## src/rtl/axi_word_deserialize_if.sv

```systemverilog
// axi_word_deserialize_if: AXI-Stream beat bundle feeding the word deserializer.
// master drives the beat, slave returns tready.
interface axi_word_deserialize_if #(
  parameter int BUS_WIDTH = 32
);
  logic [BUS_WIDTH-1:0] tdata;
  logic                 tvalid;
  logic                 tlast;
  logic                 tready;

  modport master (
    output tdata,
    output tvalid,
    output tlast,
    input  tready
  );

  modport slave (
    input  tdata,
    input  tvalid,
    input  tlast,
    output tready
  );
endinterface

```

## src/rtl/axi_word_deserialize.sv

```systemverilog
// axi_word_deserialize: reassembles BUS_WIDTH beats (LSB slice first) into one DATA_WIDTH word.
// Define AXI_WORD_DESERIALIZE_LAST_CHECK_EN to enable the TLAST framing check.
module axi_word_deserialize #(
  parameter int BUS_WIDTH  = 32,
  parameter int DATA_WIDTH = 64
) (
  input  logic                  clk,
  input  logic                  rst,
  axi_word_deserialize_if.slave s,
  input  logic                  hold,
  output logic [DATA_WIDTH-1:0] data,
  output logic                  valid_data,
  output logic [15:0]           words_rcvd,
  output logic                  frame_err
);
  localparam int N  = (DATA_WIDTH + BUS_WIDTH - 1) / BUS_WIDTH;
  localparam int SW = N * BUS_WIDTH;
  localparam int CW = (N > 1) ? $clog2(N) : 1;
  localparam logic [CW-1:0] LAST = CW'(N - 1);

  typedef enum logic {
    COLLECT,
    OUT
  } state_e;

  state_e                state_q, state_d;
  logic [CW-1:0]         cnt_q, cnt_d;
  logic [SW-1:0]         sr_q, sr_d;
  logic [DATA_WIDTH-1:0] data_q, data_d;
  logic [15:0]           words_q, words_d;
  logic                  rdy_q, rdy_d;
  logic                  hs;
  logic                  last;

  assign hs       = s.tvalid & s.tready;
  assign last     = (cnt_q == LAST);
  // rdy_q stays low through reset, so tready only depends on hold combinationally
  assign s.tready = rdy_q & ~hold;

  assign data       = data_q;
  assign valid_data = (state_q == OUT);
  assign words_rcvd = words_q;

`ifdef AXI_WORD_DESERIALIZE_LAST_CHECK_EN
  logic fe_q, fe_d;

  always_comb begin
    fe_d = 1'b0;
    if (hs && state_q == COLLECT) begin
      fe_d = last ? ~s.tlast : s.tlast;
    end
  end

  always_ff @(posedge clk or negedge rst) begin
    if (!rst) begin
      fe_q <= 1'b0;
    end else begin
      fe_q <= fe_d;
    end
  end

  assign frame_err = fe_q;
`else
  logic unused_tlast;

  assign unused_tlast = s.tlast;
  assign frame_err    = 1'b0;
`endif

  always_comb begin
    state_d = state_q;
    cnt_d   = cnt_q;
    sr_d    = sr_q;
    data_d  = data_q;
    words_d = words_q;
    unique case (state_q)
      COLLECT: begin
        if (hs) begin
          for (int i = 0; i < N; i++) begin
            if (cnt_q == CW'(i)) begin
              sr_d[i*BUS_WIDTH +: BUS_WIDTH] = s.tdata;
            end
          end
          if (last) begin
            state_d = OUT;
            cnt_d   = '0;
            data_d  = sr_d[DATA_WIDTH-1:0];
            words_d = words_q + 16'd1;
          end else begin
            cnt_d = cnt_q + CW'(1);
          end
`ifdef AXI_WORD_DESERIALIZE_LAST_CHECK_EN
          // early TLAST drops the partial word
          if (!last && s.tlast) begin
            cnt_d = '0;
          end
`endif
        end
      end
      OUT: begin
        state_d = COLLECT;
      end
    endcase
    rdy_d = (state_d == COLLECT);
  end

  always_ff @(posedge clk or negedge rst) begin
    if (!rst) begin
      state_q <= COLLECT;
      cnt_q   <= '0;
      sr_q    <= '0;
      data_q  <= '0;
      words_q <= '0;
      rdy_q   <= 1'b0;
    end else begin
      state_q <= state_d;
      cnt_q   <= cnt_d;
      sr_q    <= sr_d;
      data_q  <= data_d;
      words_q <= words_d;
      rdy_q   <= rdy_d;
    end
  end
endmodule
```

## src/flat_wrapper.sv

```systemverilog
// flat-port wrapper written by rule: the top's interface ports become plain ports
module axi_word_deserialize_flat 
#(
  parameter int BUS_WIDTH  = 32,
  parameter int DATA_WIDTH = 64
)
  (clk, rst, hold, data, valid_data, words_rcvd, frame_err, s_tdata, s_tvalid, s_tlast, s_tready);
  axi_word_deserialize_if #(.BUS_WIDTH(BUS_WIDTH)) s_i ();
  input  logic clk;
  input  logic rst;
  input  logic hold;
  output logic [DATA_WIDTH-1:0] data;
  output logic valid_data;
  output logic [15:0] words_rcvd;
  output logic frame_err;
  input wire logic [$bits(s_i.tdata)-1:0] s_tdata;
  input wire logic [$bits(s_i.tvalid)-1:0] s_tvalid;
  input wire logic [$bits(s_i.tlast)-1:0] s_tlast;
  output wire logic [$bits(s_i.tready)-1:0] s_tready;
  assign s_i.tdata = s_tdata;
  assign s_i.tvalid = s_tvalid;
  assign s_i.tlast = s_tlast;
  assign s_tready = s_i.tready;
  axi_word_deserialize #(.BUS_WIDTH(BUS_WIDTH), .DATA_WIDTH(DATA_WIDTH)) u_core (.clk(clk), .rst(rst), .s(s_i), .hold(hold), .data(data), .valid_data(valid_data), .words_rcvd(words_rcvd), .frame_err(frame_err));
endmodule
```

## config.mk

```make
export PLATFORM = ihp-sg13g2
export DESIGN_NAME = axi_word_deserialize_flat
export DESIGN_NICKNAME = d
export VERILOG_FILES = /design/src/rtl/axi_word_deserialize_if.sv /design/src/rtl/axi_word_deserialize.sv /design/src/flat_wrapper.sv
export SDC_FILE = /design/constraint.sdc
export NUM_CORES = 1
export LEC_CHECK = 0
export BUFFER_PORTS_ARGS = -buffer_cell sg13g2_buf_2
export CAP_MARGIN = 20
export CORE_ASPECT_RATIO = 0.6
export CORE_MARGIN = 20
export CORE_UTILIZATION = 55
export DETAILED_ROUTE_END_ITERATION = 6
export PLACE_DENSITY = 0.86
export SYNTH_ARGS = -nofsm -noshare
export SYNTH_HDL_FRONTEND = slang
export SYNTH_SLANG_ARGS = --single-unit
```

## constraint.sdc

```tcl
create_clock -name clk -period 2.4 [get_ports clk]
set_input_delay 0.48 -clock clk [delete_from_list [all_inputs] [get_ports clk]]
set_output_delay 0.48 -clock clk [all_outputs]
set_load 0.005 [all_outputs]
```

==> summary.txt, run 1 <==
Run status
  – Status: complete, but fails checks
  – Failing checks: fanout limit

Clock tree
  – Cts hold-fix bufs: 0
  – CTS resizes: 0
  – Post-CTS setup buffer count: 0
  – Clk slew on worst S/H paths: roughly 20 ps
  – CTS HTree Levels: 5
  – Clock latency at the later pin of the worst-skew pair: 360 ps
  – CTS tree: built
  – Clock net sink count: roughly 120
  – CTS root buffer: buf_8
  – Max Root-Sink Buffers: 3
  – Total CTS buffers: 49

Critical path
  – Required @ worst endpoint: ~2600 ps
  – CP Launch Type: primary input
  – Worst Path Max Fanout: 8
  – Reg2Reg Setup Slack: approximately 1000 ps
  – Worst EP arrival: approximately 1600 ps
  – Kind of critical path: in -> reg
  – Worst setup EP type: register

Timing
  – RSZ-0062 raised after global routing: no
  – Setup tns final: 0 ps
  – Fmax: 726 MHz
  – Max-fanout violation count: 1
  – Slew Limit Fails: 0
  – Final hold viol count: 0
  – Final period util: 0.574
  – Min cycle time layout: 1380 ps
  – Slew headroom: 0.906
  – Worst Skew: 7.39 ps
  – Final setup violation count: 0
  – Slew of the pin with the lowest slew margin: approximately 240 ps

Synthesis
  – Synth area leader: dfrbpq_1
  – Synth top area share: 0.701
  – Sequential share of the synthesized area: 0.701
  – Synthesized Nets: slightly above 300
  – Syn_area_per_cell: approximately 30 um2
  – Netlist Area Pre-Place: approximately 0.0080 mm2
  – Synth top area cells: dfrbpq_1, mux2_1, xnor2_1
  – Cells after Synth: approximately 270
  – FF+latch count, synth: ~120
  – Synthesis Warnings: 1
  – Netlist cell types: 20

Final layout
  – Commonest non-fill, non-tap cell in the layout: buf_2
  – Layout Nets: 498
  – Area Overhead vs Synth: 34.3%
  – Most frequent cells in the layout: buf_2, dfrbpq_1, mux2_1
  – Fraction of layout cells with a size suffix above 1: 0.373
  – Fin area: around 0.011 mm2
  – Final core occ: 0.766
  – Antenna cells: 0

Floorplanning
  – Tap cells: 0
  – Num ports: 120
  – Die area: 0.0262 mm2
  – Rows: 24
  – Die Y: 134 um
  – Die Width: around 200 um
  – Starting density of the core: 0.570
  – Core Box Area: roughly 0.014 mm2

Run
  – Max Cap Viol: 0

Routing
  – Post-DR vias/cell: roughly 5.8
  – Post-DRT Antenna Nets: 0
  – Residual DRC: 0
  – DRT Pass-1 Iters: 4
  – DRT iter0 DRCs: about 150
  – WL/cell: between 30 and 40 um
  – Final WL: ~15 mm
  – Via Count: ~2700

Global routing
  – Pin count of the biggest net entering global routing: 17
  – Vias in the first global route: about 3100
  – Initial antenna violation count: 0
  – First-pass GRT wire length: roughly 23 mm
  – GRT Overall Usage: 0.0779
  – Total gr overflow: 0

Placed design
  – Detail Placement HPWL: around 11 mm
  – Placed Area: a little over 0.009 mm2
  – GPL Wtd Cong: 0.559
  – Port Buffers: roughly 120

Power and ir drop
  – Pwr Total: ~0.0080 W
  – Worst vdd ir: ~3800 uV
  – Leak: 320 nW
  – P per Cell Area: about 740 mW/mm2

Worst hold path
  – Hold/Removal Path Class: reg -> reg
-- layer usage --
metal,track usage,part of all wire,up-vias,routed length (um)
Metal1,-,-,1434,-
Metal2,0.187,0.52,1285,7860
Metal3,0.132,0.48,16,7190
Metal4,0,0.0038,0,57
Metal5,0,0,-,0
-- flip-flops by register name (all words and copies together), names as in the netlist --
register / count
u_core.data: 64
u_core.sr_q: 32
u_core.cnt_q: 1
u_core.valid_data: 1
u_core.rdy_q: 1
u_core.words_rcvd: 16
-- where the power goes --
part | internal, W | switching, W
Sequential | 0.00375 | 0.000328
Combinational | 0.000779 | 0.000414
Clock | 0.00199 | 0.000755
-- final timing paths --
| check | from | endpoint | depth (start not counted) |
|---|---|---|---|
| worst max-delay path | s_tvalid | u_core.sr_q[14] | 7 |
| worst min-delay path | u_core.words_rcvd[15] | u_core.words_rcvd[15] | 1 |
| worst max register to register | u_core.rdy_q | u_core.sr_q[14] | 6 |
| worst min register to register | u_core.words_rcvd[15] | u_core.words_rcvd[15] | 1 |
| max in group asynchronous | rst | u_core.data[17] | 4 |
| min in group asynchronous | rst | u_core.data[42] | 1 |
-- metrics by stage --
step | setup WS [ps] | hold WS (ps) | std cells
2_1_floorplan | 1120 | 268 | 269
3_3_place_gp | 696 | 271 | 410
3_5_place_dp | 690 | 281 | 410
4_1_cts | 1030 | 288 | 472
5_1_grt | 964 | 297 | 472
6_report | 1020 | 280 | 472
-- kinds of logic (layout without fill, tap and decap cells) --
group / after synthesis / after routing / share of synthesized area
flops: 115 / 115 / 0.701
buf+inv: 14 / 217 / 0.0196
simple gates: 26 / 26 / 0.0314
mux: 96 / 96 / 0.217
other cells: 1 / 1 / 0.000903
xor+xnor: 17 / 17 / 0.0307
-- cell usage after synthesis --
cell / instances
or2_1: 1
xnor2_1: 13
buf_8: 1
buf_2: 7
and2_1: 2
tielo: 1
dfrbpq_1: 115
nor2b_2: 1
nor3_2: 1
and3_1: 1
buf_1: 1
xor2_1: 4
buf_4: 4
inv_1: 1
nor2_2: 3
nor2b_1: 1
nand3_1: 6
nand4_1: 4
nand2_1: 6
mux2_1: 96
-- worst max-delay path, cell delays in order --
cell and delay [ps]:
buf_2 60, nor2b_1 130, nand2_1 120, nor2_2 210, buf_2 210, buf_2 190, mux2_1 200
-- layout make-up --
type	count	area, um2
fill	493	3310
multi-input combinational	139	2240
clock buffer	49	1500
tie	1	7.26
timing repair buffer	154	1340
sequential	115	5630
inverter	1	5.44
clock inverter	13	70.8
Power figures use the tool's default switching activity.
==> run 2, diff against run 1 <==
--- a/config.mk
+++ b/config.mk
@@ -9,9 +9,9 @@
 export CAP_MARGIN = 20
 export CORE_ASPECT_RATIO = 0.6
 export CORE_MARGIN = 20
-export CORE_UTILIZATION = 55
+export CORE_UTILIZATION = 46
 export DETAILED_ROUTE_END_ITERATION = 6
-export PLACE_DENSITY = 0.86
+export PLACE_DENSITY = 0.77
 export SYNTH_ARGS = -nofsm -noshare
 export SYNTH_HDL_FRONTEND = slang
 export SYNTH_SLANG_ARGS = --single-unit
==> constraint.sdc (replaced) <==
create_clock -name clk -period 1.2 [get_ports clk]
set_input_delay 0.24 -clock clk [delete_from_list [all_inputs] [get_ports clk]]
set_output_delay 0.24 -clock clk [all_outputs]
set_load 0.005 [all_outputs]
==> run 2 against run 1 <==
Effect of this change:
- the flow still finishes with violations (fanout limit)
- global-route usage fell by 1.2 points
- combinational power increased by 110%
- total power increased by 100%
- via count down 3.5%
- non-clock buffer count increased by 9
- utilization is 11 points lower
- register-to-register slack lost 900 ps
- final cell count up 1.9%
- flip-flop and latch count is the same
- largest cell class unchanged
- highest routed layer unchanged
==> summary.txt, run 2 (same netlist as run 1, synthesis figures left out) <==
Run status
  – Status: complete, but fails checks
  – Failing checks: fanout limit

Critical path
  – Worst EP arrival: ~1300 ps
  – Worst setup EP type: register
  – Crit-path slowest cell: dfrbpq_1
  – Buf+Inv Stages, Crit Path: 1
  – Largest stage delay, worst path: about 220 ps
  – CP Launch Type: register
  – CP cell instances: nand3_1 -> or2_1 -> nor3_2 -> buf_1 -> nand2_1 -> xnor2_1
  – Kind of critical path: reg -> reg
  – Worst Path Max Fanout: 5
  – Required @ worst endpoint: between 1000 and 1500 ps
  – Crit path max-delay family: simple AND/OR/NAND/NOR gates

Final layout
  – Layout Nets: a little over 500
  – Fraction of layout cells with a size suffix above 1: 0.407
  – Commonest non-fill, non-tap cell in the layout: buf_2
  – Register area: 0.00563 mm2
  – Fill cells: 741
  – Most frequent cells in the layout: buf_2, dfrbpq_1, mux2_1
  – Antenna cells: 0
  – Final core occ: 0.659
  – Footprint of the multi-input gates: between 0.002 and 0.0025 mm2
  – Post-Layout Cell Count: a little under 500
  – Area Overhead vs Synth: 37.4%
  – Max reg flops: 64
  – Fin area: roughly 0.011 mm2

Routing
  – Residual DRC: 0
  – DRT iter0 DRCs: 76
  – Via Count: about 2600
  – DRT Pass-1 Iters: 4
  – Final WL: ~14 mm
  – Post-DRT Antenna Nets: 0
  – WL/cell: roughly 30 um
  – Post-DR vias/cell: between 5 and 6

Global routing
  – Total gr overflow: 0
  – GRT busiest layer: Metal2
  – Routing usage on Metal4: 0
  – Vias in the first global route: approximately 3100
  – Pin count of the biggest net entering global routing: 17
  – Metal2 global-route usage: 0.148
  – Initial antenna violation count: 0
  – First-pass GRT wire length: 21.9 mm
  – Metal3 usage: 0.119
  – GRT Overall Usage: 0.0660

Timing
  – Max-fanout violation count: 1
  – Final period util: 0.893
  – Final hold viol count: 0
  – Min Hold Slack: 75.7 ps
  – Min cycle time layout: between 1000 and 1500 ps
  – Setup tns final: 0 ps
  – Final setup violation count: 0
  – Worst Skew: between 4 and 5 ps
  – Slew headroom: 0.914
  – Slew Limit Fails: 0
  – Fmax: a little over 900 MHz
  – RSZ-0062 raised after global routing: no
  – Slew of the pin with the lowest slew margin: 215 ps

Placed design
  – Detail Placement HPWL: 10.6 mm
  – GPL Wtd Cong: 0.544
  – Port Buffers: between 100 and 150
  – Placed Area: between 0.009 and 0.01 mm2
  – Cell total after placement: between 400 and 500

Floorplanning
  – Rows: 26
  – Die Width: between 200 and 250 um
  – Starting density of the core: 0.480
  – Die Y: between 100 and 150 um
  – Die area: between 0.03 and 0.04 mm2
  – Tap cells: 0
  – Core Box Area: around 0.017 mm2
  – Num ports: 120

Clock tree
  – CTS root buffer: buf_8
  – CTS resizes: 0
  – CTS HTree Levels: 5
  – Max Root-Sink Buffers: 3
  – Total CTS buffers: between 40 and 50
  – CTS tree: built
  – Clock latency at the later pin of the worst-skew pair: roughly 360 ps
  – Cts hold-fix bufs: 0
  – Post-CTS setup buffer count: 0
  – Clock net sink count: ~120
  – Clk slew on worst S/H paths: approximately 20 ps

Worst hold path
  – Hold/Removal Path Class: in -> reg

Power and ir drop
  – P per Cell Area: between 1000 and 1500 mW/mm2
  – Worst vdd ir: 9480 uV
  – Leak: ~460 nW

Run
  – Max Cap Viol: 0
==> run 2: changes by cell type in the layout (fill, tap and decap cells not counted), sizes merged <==
cell and delta:
buf +9
==> run 2: metrics by stage <==
stage          total power (W)  worst slack [ps]
2_1_floorplan          0.00921               156
3_3_place_gp            0.0106              27.5
3_5_place_dp            0.0106              12.0
4_1_cts                 0.0162               109
5_1_grt                 0.0167              4.86
6_report                0.0160               129
==> run 2: worst reg2reg max path, stage delays in order (launching register included) <==
cell	delay [ps]
dfrbpq_1	220
nand3_1	130
or2_1	160
nor3_2	140
buf_1	130
nand2_1	70
xnor2_1	90
==> run 2: routing by layer <==
metal	vias to the layer above	share of wire	routed length (um)
Metal2	1185	0.49	7100
Metal1	1442	-	-
Metal4	0	0.0048	69
Metal3	11	0.50	7210
Metal5	-	0	0
==> run 2: final timing paths <==
path	cells past startpoint	start	slack [ps]	endpoint
min	2	s_tdata[16]	80	u_core.sr_q[16]
max reg2reg	6	u_core.words_rcvd[0]	130	u_core.words_rcvd[11]
min reg2reg	1	u_core.words_rcvd[15]	270	u_core.words_rcvd[15]
max	6	u_core.words_rcvd[0]	130	u_core.words_rcvd[11]
min in group asynchronous	2	rst	250	u_core.sr_q[3]
max in group asynchronous	4	rst	580	u_core.data[24]
==> run 2: layout make-up <==
type	count	share of cell area
clock buffers	49	0.136
repair buffers	163	0.143
inverters	1	0.000493
flip-flops and latches	115	0.510
tie cells	1	0.000657
clock inverters	13	0.00641
multi-input cells	139	0.203
==> run 2: where the power goes <==
part | switching (W) | internal (W)
Combinational | 0.000802 | 0.00165
Sequential | 0.000592 | 0.00751
Clock | 0.00151 | 0.00397
Total | 0.00291 | 0.0131
